[src/rtl/ascii_dec_parser.sv]
// ASCII decimal parser: packs '0'..'9' bytes into a BCD word, released on TERM.
// Optional sign support ('-' prefix, neg_out port) is enabled by ASCII_DEC_SIGN_EN.
module ascii_dec_parser #(
  parameter int unsigned NDIG = 4,
  parameter logic [7:0]  TERM = 8'h0D
) (
  input  logic                       clk,
  input  logic                       rst,
  input  logic [7:0]                 rx_data,
  input  logic                       rx_valid,
  output logic [4*NDIG-1:0]          bcd_out,
  output logic                       num_valid,
  output logic [$clog2(NDIG+1)-1:0]  dig_cnt,
  output logic                       err,
  output logic                       busy
`ifdef ASCII_DEC_SIGN_EN
  ,
  output logic                       neg_out
`endif
);

  localparam int unsigned CW = $clog2(NDIG + 1);
  localparam int unsigned AW = 4 * NDIG;

  localparam logic [1:0] IDLE  = 2'd0;
  localparam logic [1:0] ACCUM = 2'd1;
  localparam logic [1:0] ERROR = 2'd2;

  logic [1:0]    state_q, state_d;
  logic [AW-1:0] acc_q, acc_d;
  logic [CW-1:0] cnt_q, cnt_d;
  logic [AW-1:0] bcd_d;
  logic [CW-1:0] dig_cnt_d;
  logic          num_valid_d, err_d, to_err;
  logic          is_digit, is_term;

  assign is_digit = (rx_data >= 8'h30) && (rx_data <= 8'h39);
  assign is_term  = (rx_data == TERM);
  assign busy     = (state_q != IDLE);

`ifdef ASCII_DEC_SIGN_EN
  logic neg_q, neg_d, neg_out_d, is_minus;
  assign is_minus = (rx_data == 8'h2D);
`endif

  always_comb begin
    state_d     = state_q;
    acc_d       = acc_q;
    cnt_d       = cnt_q;
    bcd_d       = bcd_out;
    dig_cnt_d   = dig_cnt;
    num_valid_d = 1'b0;
    err_d       = 1'b0;
    to_err      = 1'b0;
`ifdef ASCII_DEC_SIGN_EN
    neg_d       = neg_q;
    neg_out_d   = neg_out;
`endif
    if (rx_valid) begin
      case (state_q)
        IDLE: begin
          if (is_digit) begin
            state_d = ACCUM;
            acc_d   = AW'(rx_data[3:0]);
            cnt_d   = CW'(1);
`ifdef ASCII_DEC_SIGN_EN
            neg_d   = 1'b0;
          end else if (is_minus) begin
            state_d = ACCUM;
            acc_d   = '0;
            cnt_d   = '0;
            neg_d   = 1'b1;
`endif
          end else if (!is_term) begin
            to_err = 1'b1;
          end
        end
        ACCUM: begin
          if (is_digit) begin
            if (cnt_q == CW'(NDIG)) begin
              to_err = 1'b1;
            end else begin
              acc_d = {acc_q[AW-5:0], rx_data[3:0]};
              cnt_d = cnt_q + CW'(1);
            end
          end else if (is_term) begin
`ifdef ASCII_DEC_SIGN_EN
            // A lone '-' carries no digits and is not a number.
            if (cnt_q == '0) begin
              to_err = 1'b1;
            end else begin
              neg_out_d = neg_q;
              neg_d     = 1'b0;
`else
            begin
`endif
              bcd_d       = acc_q;
              dig_cnt_d   = cnt_q;
              num_valid_d = 1'b1;
              acc_d       = '0;
              cnt_d       = '0;
              state_d     = IDLE;
            end
          end else begin
            to_err = 1'b1;
          end
        end
        ERROR: begin
          if (is_term) state_d = IDLE;
        end
        default: state_d = IDLE;
      endcase
    end
    // Error entry discards the partial number; outputs keep the last good one.
    if (to_err) begin
      state_d = ERROR;
      acc_d   = '0;
      cnt_d   = '0;
      err_d   = 1'b1;
`ifdef ASCII_DEC_SIGN_EN
      neg_d   = 1'b0;
`endif
    end
  end

  always_ff @(posedge clk or posedge rst) begin
    if (rst) begin
      state_q   <= IDLE;
      acc_q     <= '0;
      cnt_q     <= '0;
      bcd_out   <= '0;
      dig_cnt   <= '0;
      num_valid <= 1'b0;
      err       <= 1'b0;
`ifdef ASCII_DEC_SIGN_EN
      neg_q     <= 1'b0;
      neg_out   <= 1'b0;
`endif
    end else begin
      state_q   <= state_d;
      acc_q     <= acc_d;
      cnt_q     <= cnt_d;
      bcd_out   <= bcd_d;
      dig_cnt   <= dig_cnt_d;
      num_valid <= num_valid_d;
      err       <= err_d;
`ifdef ASCII_DEC_SIGN_EN
      neg_q     <= neg_d;
      neg_out   <= neg_out_d;
`endif
    end
  end

endmodule

[config.mk]
export PLATFORM = asap7
export DESIGN_NAME = ascii_dec_parser
export DESIGN_NICKNAME = d
export VERILOG_FILES = /design/src/rtl/ascii_dec_parser.sv
export SDC_FILE = /design/constraint.sdc
export NUM_CORES = 1
export LEC_CHECK = 0
export BUFFER_PORTS_ARGS = -buffer_cell BUFx2_ASAP7_75t_R
export CAP_MARGIN = 25
export CORE_ASPECT_RATIO = 1.1
export CORE_MARGIN = 1.2
export CORE_UTILIZATION = 57
export CORNER = TC
export DETAILED_ROUTE_END_ITERATION = 10
export GPL_TIMING_DRIVEN = 0
export MAX_ROUTING_LAYER = M5
export PLACE_DENSITY = 0.92
export SLEW_MARGIN = 20
export SYNTH_ARGS = -nofsm -noshare
export SYNTH_HDL_FRONTEND = slang
export SYNTH_SLANG_ARGS = --single-unit
[constraint.sdc]
# times in ps, capacitances in fF
create_clock -name clk -period 340 [get_ports clk]
set_input_delay 17 -clock clk [delete_from_list [all_inputs] [get_ports clk]]
set_output_delay 17 -clock clk [all_outputs]
set_load 1 [all_outputs]
==> results of run 1 <==
[metal layers]
metal / global-route usage, % / up-vias
M1: - / 754
M2: 14.58 / 1097
M3: 15.63 / 106
M4: 2.722 / 25
M5: 2.384 / 0
M6: - / 0
M7: - / -
[timing repair]
action | CTS | global route
hold buffers | 10 | 0
hold endpoints to repair | 23 | 0
setup buffers | 0 | 0
[synth_stat cells (all sizes together) (2+ instances only)]
| cell type | count | area, µm² |
|---|---|---|
| INV | 30 | 1.312 |
| AND3 | 5 | 0.5540 |
| NAND2 | 24 | 2.100 |
| OAI21 | 16 | 1.866 |
| OR3 | 13 | 1.137 |
| DFFASRHQN | 42 | 15.92 |
| OAI22 | 5 | 0.7290 |
| AND4 | 3 | 0.3062 |
| AND2 | 4 | 0.3499 |
| NOR2 | 4 | 0.3499 |
| BUF | 10 | 1.181 |
| AND5 | 2 | 0.4082 |
| AO21 | 6 | 0.5249 |
| OA21 | 22 | 2.245 |
[power by group]
part           total, µW  internal (µW)  switching [µW]
sequential           130            114            16.7
clock               86.9           38.5            48.4
combinational       62.2           24.3            37.9
[sequential cells by signal (all words and copies together) (netlist names)]
name and count:
num_valid 1, bcd_out 16, acc_q 16, err 1
dig_cnt 3, cnt_q 3, state_q 2
[cell families after synthesis]
kind of cell,share of synthesized area (%)
simple gates,18.59
compound gates,18.64
flops,54.14
buf+inv,8.478
other cells,0.1487
[cells in the final DEF, fill, tap and decap left out]
master,netlist,layout
OR4x1,1,1
NAND3x1,1,1
BUFx8,0,1
AND2x2,4,4
INVx2,0,1
AOI21x1,1,1
BUFx10,0,1
TIEHIx1,1,42
OAI22x1,5,5
OAI21x1,16,16
INVx4,0,1
AND3x4,1,1
DFFASRHQNx1,42,42
AND5x2,1,1
BUFx16f,0,1
AO21x1,6,6
NOR2x1,4,4
BUFx3,5,5
OR3x1,13,13
AND5x1,1,1
BUFx12f,2,2
AND3x1,4,4
AND4x1,3,3
BUFx2,3,49
OA21x2,22,22
NAND2x1,24,24
INVx1,30,29
[worst max-delay path: cells and delay by family (launching register included)]
family,cells,cell delay [ps]
AOI/OAI and AO/OA,1,23
buffers and inverters,2,65
DFF,1,82
and+or+nand+nor,3,89
[how the worst min path moves through the flow]
| stage | slack (ps) | to | from |
|---|---|---|---|
| after global placement | 47 | acc_q[0]$_DFFE_PP0P_ | rx_data[0] |
| after floorplan | 26 | acc_q[0]$_DFFE_PP0P_ | rx_data[0] |
| after CTS | 0.2 | acc_q[1]$_DFFE_PP0P_ | rx_data[1] |
| after global routing | 0.6 | acc_q[1]$_DFFE_PP0P_ | rx_data[1] |
| after detailed placement | 37 | bcd_out[8]$_DFFE_PP0P_ | rst |
| final | 2 | acc_q[1]$_DFFE_PP0P_ | rx_data[1] |
[layout make-up]
| type | instances | area (µm²) |
|---|---|---|
| Inverter | 30 | 1.327 |
| Tap cell | 54 | 1.575 |
| Sequential cell | 42 | 15.92 |
| Tie cell | 42 | 1.837 |
| Fill cell | 253 | 12.67 |
| Buffer | 10 | 1.181 |
| Multi-Input combinational cell | 107 | 10.95 |
| Clock buffer | 7 | 0.7436 |
| Clock inverter | 1 | 0.08748 |
| Timing Repair Buffer | 42 | 3.310 |
[metrics by stage]
step,cell area [µm²],hold slack (ps)
global route,36.93,0.6462
CTS,36.93,0.1560
global placement,35.04,46.67
finish,36.93,1.985
floorplan,31.20,25.83
detailed placement,35.37,37.14
==> metrics.md, run 1 <==
| Metric | Value |
|---|---|
| Initial Utilization | `59.29%` |
| Syn Inst Count | `190` |
| Maximum clock frequency | `3578 MHz` |
| Slew Limit Fails | `0` |
| Crit Path Class | `register to register` |
| CP startpoint | `state_q[0]$_DFFE_PP0P_` |
| Core area | `49.60 µm²` |
| RSZ-0062 raised after global routing | `false` |
| Total GRT Usage | `9.462%` |
| Yosys cell types | `22` |
| Relative slew slack | `75.21%` |
| Worst R2R Path Depth | `6` |
| Worst Hold Class | `input port to register` |
| DR top layer | `M5` |
| Status | `finished clean` |
| Ys flop type | `DFFASRHQNx1` |
| Port Buffer Count | `31` |
| Top fanout value on the critical path | `10` |
| Fraction of layout cells with a size suffix above 1 | `31.67%` |
| Ys Warns | `1` |
| Fin util | `74.46%` |
| Final cell count without fillers | `335` |
| WL M2 | `169 µm` |
| Register area share after synthesis | `54.14%` |
| Worst slack at placement | `72.98 ps` |
| Min cycle time layout | `279.5 ps` |
| Number of global-route vias before repair | `1908` |
| Largest net degree at the start of global routing | `27` |
| FFs w/ async S/R, synth | `100.0%` |
| Sink Count | `42` |
| Mapped Area | `29.41 µm²` |
| VDD IR max | `2.080 mV` |
| R2r setup slk | `61 ps` |
| Drt via density | `5.916` |
| Nets | `291` |
| Avg Cell Area, Syn | `0.1548 µm²` |
| Hold path depth | `4` |
| CTS tree | `built` |
| IO Count | `33` |
| Core Rows | `27` |
| CTS Buffer Depth | `2` |
| Root Driver | `BUFx2` |
| Die H | `9.933 µm` |
| WP data arrival | `319 ps` |
| Global-route wire length before repair | `866 µm` |
| Crit share post-route | `82.20%` |
| Crit path to | `bcd_out[13]$_DFFE_PP0P_` |
| DR WL/cell | `1.499 µm` |
| Total DRC errors in the routed layout | `0` |
| Die area | `91.86 µm²` |
| Crit-path slowest cell | `DFFASRHQNx1` |
| Resized Gates After CTS | `0` |
| Die W | `9.248 µm` |
| Crit-path max cell delay | `82 ps` |
| P&R area growth vs syn | `25.58%` |
| CP startpoint kind | `register` |
| PD cells | `7565 mW/mm²` |
| Diode count | `0` |
| Routed wire length | `502 µm` |
| Setup TNS | `0 ps` |
| Total grt overflow | `0` |
| Post-route ant nets | `0` |
| Hold Violations, Final | `0` |
| Worst path required time | `380 ps` |
| Pre-antenna DRT Iters | `3` |
| Placed cells | `317` |
| Number of vias in the routed layout | `1982` |
| Worst skew pair latency | `55 ps` |
| DRT iter0 DRCs | `16` |
| Clock Pin Slew Worst Setup and Hold Paths | `39 ps` |
| CTS buffer count | `5` |
| Skew final | `5.348 ps` |
| HPWL Detailed | `379.3 µm` |
| Final Setup Violations | `0` |
| Cells along the critical path | `INVx1 > AND2x2 > AND3x4 > BUFx3 > NAND2x1 > OA21x2` |
| Crit end category | `register` |
| Worst Slack Setup Final | `60.51 ps` |
| R2r endpoint | `bcd_out[13]$_DFFE_PP0P_` |
| Actual slew at the worst max-slew pin | `79.32 ps` |
| H-tree levels | `2` |
| #FFs+latches synth | `42` |
| Total power | `279.4 µW` |
| M3 WL | `268 µm` |
| M4 WL | `44 µm` |
| Gpl congestion | `0.5380` |
| P_leak | `0.02932 µW` |
| Reg-to-reg startpoint | `state_q[0]$_DFFE_PP0P_` |
| Max_cap viols | `0` |
(Power assumes the default switching activity.)
==> inputs of run 2 (changes only) <==
--- a/config.mk
+++ b/config.mk
@@ -9,12 +9,12 @@
 export CAP_MARGIN = 25
 export CORE_ASPECT_RATIO = 1.1
 export CORE_MARGIN = 1.2
-export CORE_UTILIZATION = 57
+export CORE_UTILIZATION = 51
 export CORNER = TC
 export DETAILED_ROUTE_END_ITERATION = 10
 export GPL_TIMING_DRIVEN = 0
 export MAX_ROUTING_LAYER = M5
-export PLACE_DENSITY = 0.92
+export PLACE_DENSITY = 0.88
 export SLEW_MARGIN = 20
 export SYNTH_ARGS = -nofsm -noshare
 export SYNTH_HDL_FRONTEND = slang
==> constraint.sdc (replaced) <==
# times in ps, capacitances in fF
create_clock -name clk -period 245 [get_ports clk]
set_input_delay 12.25 -clock clk [delete_from_list [all_inputs] [get_ports clk]]
set_output_delay 12.25 -clock clk [all_outputs]
set_load 1 [all_outputs]
==> run 2 against run 1 <==
Core utilization shrank 4.0 points. First-iteration DRC count grew to 4.2 times the previous value. Global-route usage shrank 0.78 points. Routed wire length grew 1.2%. Largest cell class unchanged. Register-to-register slack lost 57 ps.
==> metrics.md, run 2 (synthesis gave the netlist of run 1 again) <==
| Metric | Value |
|---|---|
| Die W | `9.640 µm` |
| Clock Pin Slew Worst Setup and Hold Paths | `38 ps` |
| Pre-antenna DRT Iters | `3` |
| Max_cap viols | `0` |
| Total power | `375.6 µW` |
| Min cycle time layout | `241.5 ps` |
| Leading cell type in the layout, fill and taps excluded | `BUFx2` |
| Filler cell count | `303` |
| Nets | `305` |
| Sink Count | `42` |
| DR WL/cell | `1.447 µm` |
| Total GRT Usage | `8.686%` |
| P&R area growth vs syn | `30.09%` |
| Largest net degree at the start of global routing | `28` |
| Setup TNS | `0 ps` |
| WP data arrival | `276 ps` |
| Final Setup Violations | `0` |
| Top fanout value on the critical path | `10` |
| Root Driver | `BUFx2` |
| R2r endpoint | `acc_q[9]$_DFFE_PP0P_` |
| Post-route ant nets | `0` |
| Status | `finished clean` |
| Largest registers | `acc_q x16, bcd_out x16` |
| Reg-to-reg startpoint | `cnt_q[2]$_DFFE_PP0P_` |
| Crit Path Class | `register to register` |
| M4 WL | `37 µm` |
| Hold_ws | `3.342 ps` |
| Total DRC errors in the routed layout | `0` |
| P_leak | `0.03203 µW` |
| Maximum clock frequency | `4140 MHz` |
| Routed wire length | `508 µm` |
| Crit share post-route | `98.58%` |
| RSZ-0062 raised after global routing | `true` |
| CTS tree | `built` |
| Worst path required time | `280 ps` |
| Core Rows | `28` |
| Crit end category | `register` |
| CTS Buffer Depth | `2` |
| HPWL Detailed | `382.8 µm` |
| Skew final | `4.912 ps` |
| R2r setup slk | `3 ps` |
| Leading cell types in the layout, fill and taps excluded | `52 x BUFx2, 42 x DFFASRHQNx1, 42 x TIEHIx1, 27 x INVx1, 24 x NAND2x1` |
| PD cells | `9818 mW/mm²` |
| Worst skew pair latency | `54 ps` |
| Slew Limit Fails | `0` |
| M3 WL | `273 µm` |
| Total grt overflow | `0` |
| Hold Violations, Final | `0` |
| Fraction of layout cells with a size suffix above 1 | `35.93%` |
| Actual slew at the worst max-slew pin | `54.03 ps` |
| Initial Utilization | `54.16%` |
| Global-route wire length before repair | `853 µm` |
| Core area | `54.30 µm²` |
| IO Count | `33` |
| Diode count | `0` |
| H-tree levels | `2` |
| CTS buffer count | `5` |
| Number of global-route vias before repair | `1928` |
| Die area | `99.91 µm²` |
| Port Buffer Count | `31` |
| Relative slew slack | `83.12%` |
| Gpl congestion | `0.5590` |
| Worst Hold Class | `input port to asynchronous set/reset pin` |
| WL M2 | `176 µm` |
| Number of vias in the routed layout | `1990` |
| Drt via density | `5.670` |
| Die H | `10.36 µm` |
| Worst R2R Path Depth | `6` |
| VDD IR max | `2.642 mV` |
| DRT iter0 DRCs | `67` |
| CP startpoint kind | `register` |
## run 2: changes by cell type in the layout (fill, tap and decap cells not counted), moves of 2 or more
cell | before | now
INVx2 | 1 | 3
BUFx6f | 0 | 2
BUFx2 | 49 | 52
INVx1 | 29 | 27
BUFx3 | 5 | 14
## run 2: stage by stage
step	utilization (%)	cells	setup slack [ps]	instance area, µm²
6_report	70.46	351	3.468	38.26
5_1_grt	70.46	351	-2.013	38.26
4_1_cts	69.44	346	-2.098	37.70
3_5_place_dp	65.68	320	-15.32	35.66
3_3_place_gp	64.69	318	-11.44	35.12
2_1_floorplan	-	231	3.159	31.23
## run 2: repair_timing
action,CTS,global route
gates resized for setup,1,4
setup buffers,6,5
hold buffers,12,0
pin swaps,1,2
endpoints found under the setup margin,30,31
endpoints found under the hold margin,38,0
## run 2: routing by layer
metal  global-route usage, %  part of all wire, %
M7                         -                    0
M2                     13.53                   35
M5                     2.847                  3.7
M3                     13.99                   54
M6                         -                    0
M4                     2.098                  7.3
## run 2: where the power goes
part | switching (µW) | internal (µW)
Sequential | 21.9 | 158
Combinational | 56.3 | 45.4
Clock | 63.8 | 30.5
Total | 142 | 234
## run 2: cell type report
type	instances	area (µm²)	share of cell area, %
clock inverters	1	0.07290	0.1905
flip-flops and latches	42	15.92	41.62
multi-input cells	107	10.96	28.66
plain buffers	10	1.341	3.506
repair buffers	56	4.622	12.08
tie cells	42	1.837	4.802
inverters	30	1.356	3.544
clock buffers	7	0.5103	1.334
well taps	56	1.633	4.268
## run 2: worst max-delay path, stage by stage (launching register included)
cell,delay [ps]
DFFASRHQNx1,71
INVx1,16
AND4x1,23
OR4x1,42
BUFx6f,26
OR3x1,33
OAI21x1,10
## run 2: worst max path at each step
stage / startpoint / end
2_1_floorplan: state_q[0]$_DFFE_PP0P_ / dig_cnt[1]$_DFFE_PP0P_
3_3_place_gp: state_q[0]$_DFFE_PP0P_ / dig_cnt[1]$_DFFE_PP0P_
3_5_place_dp: state_q[0]$_DFFE_PP0P_ / dig_cnt[1]$_DFFE_PP0P_
4_1_cts: cnt_q[2]$_DFFE_PP0P_ / acc_q[9]$_DFFE_PP0P_
5_1_grt: cnt_q[2]$_DFFE_PP0P_ / acc_q[7]$_DFFE_PP0P_
6_report: cnt_q[2]$_DFFE_PP0P_ / acc_q[9]$_DFFE_PP0P_
==> inputs of run 3 (changes only) <==
--- a/config.mk
+++ b/config.mk
@@ -7,14 +7,16 @@
 export LEC_CHECK = 0
 export BUFFER_PORTS_ARGS = -buffer_cell BUFx2_ASAP7_75t_R
 export CAP_MARGIN = 25
+export CELL_PAD_IN_SITES_DETAIL_PLACEMENT = 0
+export CELL_PAD_IN_SITES_GLOBAL_PLACEMENT = 1
 export CORE_ASPECT_RATIO = 1.1
 export CORE_MARGIN = 1.2
-export CORE_UTILIZATION = 51
+export CORE_UTILIZATION = 42
 export CORNER = TC
 export DETAILED_ROUTE_END_ITERATION = 10
 export GPL_TIMING_DRIVEN = 0
 export MAX_ROUTING_LAYER = M5
-export PLACE_DENSITY = 0.88
+export PLACE_DENSITY = 0.77
 export SLEW_MARGIN = 20
 export SYNTH_ARGS = -nofsm -noshare
 export SYNTH_HDL_FRONTEND = slang
==> run 3 against run 2 <==
Worst hold slack improved by 5.8 ps. Routed wire length shrank 4.9%. Highest routed layer unchanged. Critical endpoint is now acc_q[5]$_DFFE_PP0P_. Sequential share of layout area hardly changed. Total power increased by 1.1%. Final area is 0.11% higher. Count of clock-buffer cells in the layout stayed put. Worst setup slack improved by 0.29 ps. Sequential power about the same. Critical path depth did not move. Sequential cell count stayed put. Fmax rose by 0.12%.
==> metrics.md, run 3 (synthesis gave the netlist of run 1 again) <==
| Metric | Value |
|---|---|
| Status | `finished clean` |
| Internal power | `238.7 µW` |
| Global-route wire length before repair | `808 µm` |
| Root Driver | `BUFx2` |
| Skew final | `4.402 ps` |
| Die area | `116.0 µm²` |
| Leading cell types in the layout, fill and taps excluded | `52 x BUFx2, 42 x DFFASRHQNx1, 42 x TIEHIx1, 28 x INVx1, 24 x NAND2x1` |
| Core Rows | `31` |
| RSZ-0062 raised after global routing | `true` |
| Min cycle time layout | `241.2 ps` |
| Clock Pin Slew Worst Setup and Hold Paths | `35 ps` |
| Total DRC errors in the routed layout | `0` |
| Filler cell count | `383` |
| Die W | `10.38 µm` |
| Pre-antenna DRT Iters | `3` |
| Crit share post-route | `98.47%` |
| Leading cell type in the layout, fill and taps excluded | `BUFx2` |
| Switching Fraction | `37.12%` |
| Sequential Power Share | `47.3%` |
| Hold Violations, Final | `0` |
| CP startpoint | `cnt_q[2]$_DFFE_PP0P_` |
| Final cell count without fillers | `357` |
| Initial Utilization | `44.57%` |
| Routed wire length | `483 µm` |
| Diode count | `0` |
| Total GRT Usage | `7.041%` |
| Crit Path Class | `register to register` |
| Top fanout value on the critical path | `10` |
| Worst Hold Class | `input port to register` |
| Maximum clock frequency | `4145 MHz` |
| Fraction of layout cells with a size suffix above 1 | `35.59%` |
| Slew Limit Fails | `0` |
| Largest net degree at the start of global routing | `27` |
| PD cells | `9911 mW/mm²` |
| Total power | `379.6 µW` |
| Setup TNS | `0 ps` |
| Port Buffer Count | `31` |
| IO Count | `33` |
| CTS Buffer Depth | `2` |
| Post-route ant nets | `0` |
| P_leak | `0.03162 µW` |
| H-tree levels | `2` |
| Number of global-route vias before repair | `1783` |
| Total grt overflow | `0` |
| Worst skew pair latency | `53 ps` |
| Nets | `305` |
| DR WL/cell | `1.353 µm` |
| Max_cap viols | `0` |
| Fin util | `58.04%` |
| Largest registers | `acc_q x16, bcd_out x16` |
| CP startpoint kind | `register` |
| VDD IR max | `2.601 mV` |
| Worst path required time | `279 ps` |
| P&R area growth vs syn | `30.24%` |
| Die H | `11.18 µm` |
| Psw | `140.9 µW` |
| Relative slew slack | `74.27%` |
| Min-delay src | `rx_valid` |
| CTS buffer count | `5` |
| Combinational share of power | `28.2%` |
| WP data arrival | `275 ps` |
| HPWL Detailed | `359.2 µm` |
| Gpl congestion | `0.5248` |
| Number of vias in the routed layout | `1960` |
| Reg-to-reg startpoint | `cnt_q[2]$_DFFE_PP0P_` |
| Clock group share of total power | `24.5%` |
| Final Setup Violations | `0` |
| Actual slew at the worst max-slew pin | `82.32 ps` |
| Placed cells | `325` |
| Sink Count | `42` |
| Crit end category | `register` |
| DRT iter0 DRCs | `55` |
| Core area | `65.99 µm²` |
| CTS tree | `built` |
| Drt via density | `5.490` |
run 3: cell types whose count changed in the layout (fill, tap and decap cells not counted):
cell and change:
INVx1 +1, BUFx3 +1, BUFx10 -1, INVx2 -1
run 3: layout make-up:
type / count / area (µm²) / area share, %
Timing Repair Buffer: 56 / 4.491 / 11.72
Tie cell: 42 / 1.837 / 4.796
Buffer: 10 / 1.356 / 3.540
Inverter: 30 / 1.341 / 3.502
Multi-Input combinational cell: 107 / 10.96 / 28.63
Clock buffer: 7 / 0.5103 / 1.332
Tap cell: 62 / 1.808 / 4.720
Sequential cell: 42 / 15.92 / 41.57
Clock inverter: 1 / 0.07290 / 0.1903
run 3: timing repair:
action,4_1_cts,5_1_grt
pin swaps,1,2
endpoints found under the setup margin,30,30
gates resized for setup,1,4
hold endpoints to repair,25,4
cloned,0,0
setup buffers,7,4
hold buffers,12,1
run 3: layer usage:
metal  global-route usage, %  up-vias  wire, µm
M7                         -        -         0
M4                     1.540       19        28
M3                     10.75       82       244
M1                         -      782         -
M6                         -        0         0
M2                     11.71     1077       192
M5                     2.466        0        18
run 3: through the flow:
stage	setup WS (ps)	instance area, µm²	hold WS, ps
final	3.757	38.30	9.135
after detailed placement	-13.70	35.63	32.65
after global routing	-2.667	38.30	5.095
after floorplan	3.159	31.23	21.08
after global placement	-12.91	35.30	41.98
after CTS	0.4336	37.76	0.9197
run 3: final timing paths:
kind | end | slack (ps) | depth (start not counted)
worst max-delay path | acc_q[5]$_DFFE_PP0P_ | 4 | 6
worst min-delay path | state_q[0]$_DFFE_PP0P_ | 9 | 4
worst max register to register | acc_q[5]$_DFFE_PP0P_ | 4 | 6
worst min register to register | acc_q[12]$_DFFE_PP0P_ | 56 | 1
max in group asynchronous | state_q[0]$_DFFE_PP0P_ | 154 | 6
min in group asynchronous | bcd_out[8]$_DFFE_PP0P_ | 16 | 5
run 3: power by group through the flow:
| stage | sequential [µW] | clock (µW) | combinational [µW] |
|---|---|---|---|
| after floorplan | 182 | 0 | 69.1 |
| after global placement | 186 | 0 | 81.9 |
| after detailed placement | 186 | 0 | 84.1 |
| after CTS | 180 | 94.5 | 94.4 |
| after global routing | 181 | 102 | 112 |
| final | 180 | 92.9 | 107 |
run 3: critical path: stages, from the launching register on:
cell,delay (ps)
DFFASRHQNx1,68
INVx1,18
AND4x1,23
OR4x1,44
BUFx6f,26
OR3x1,33
OAI21x1,9
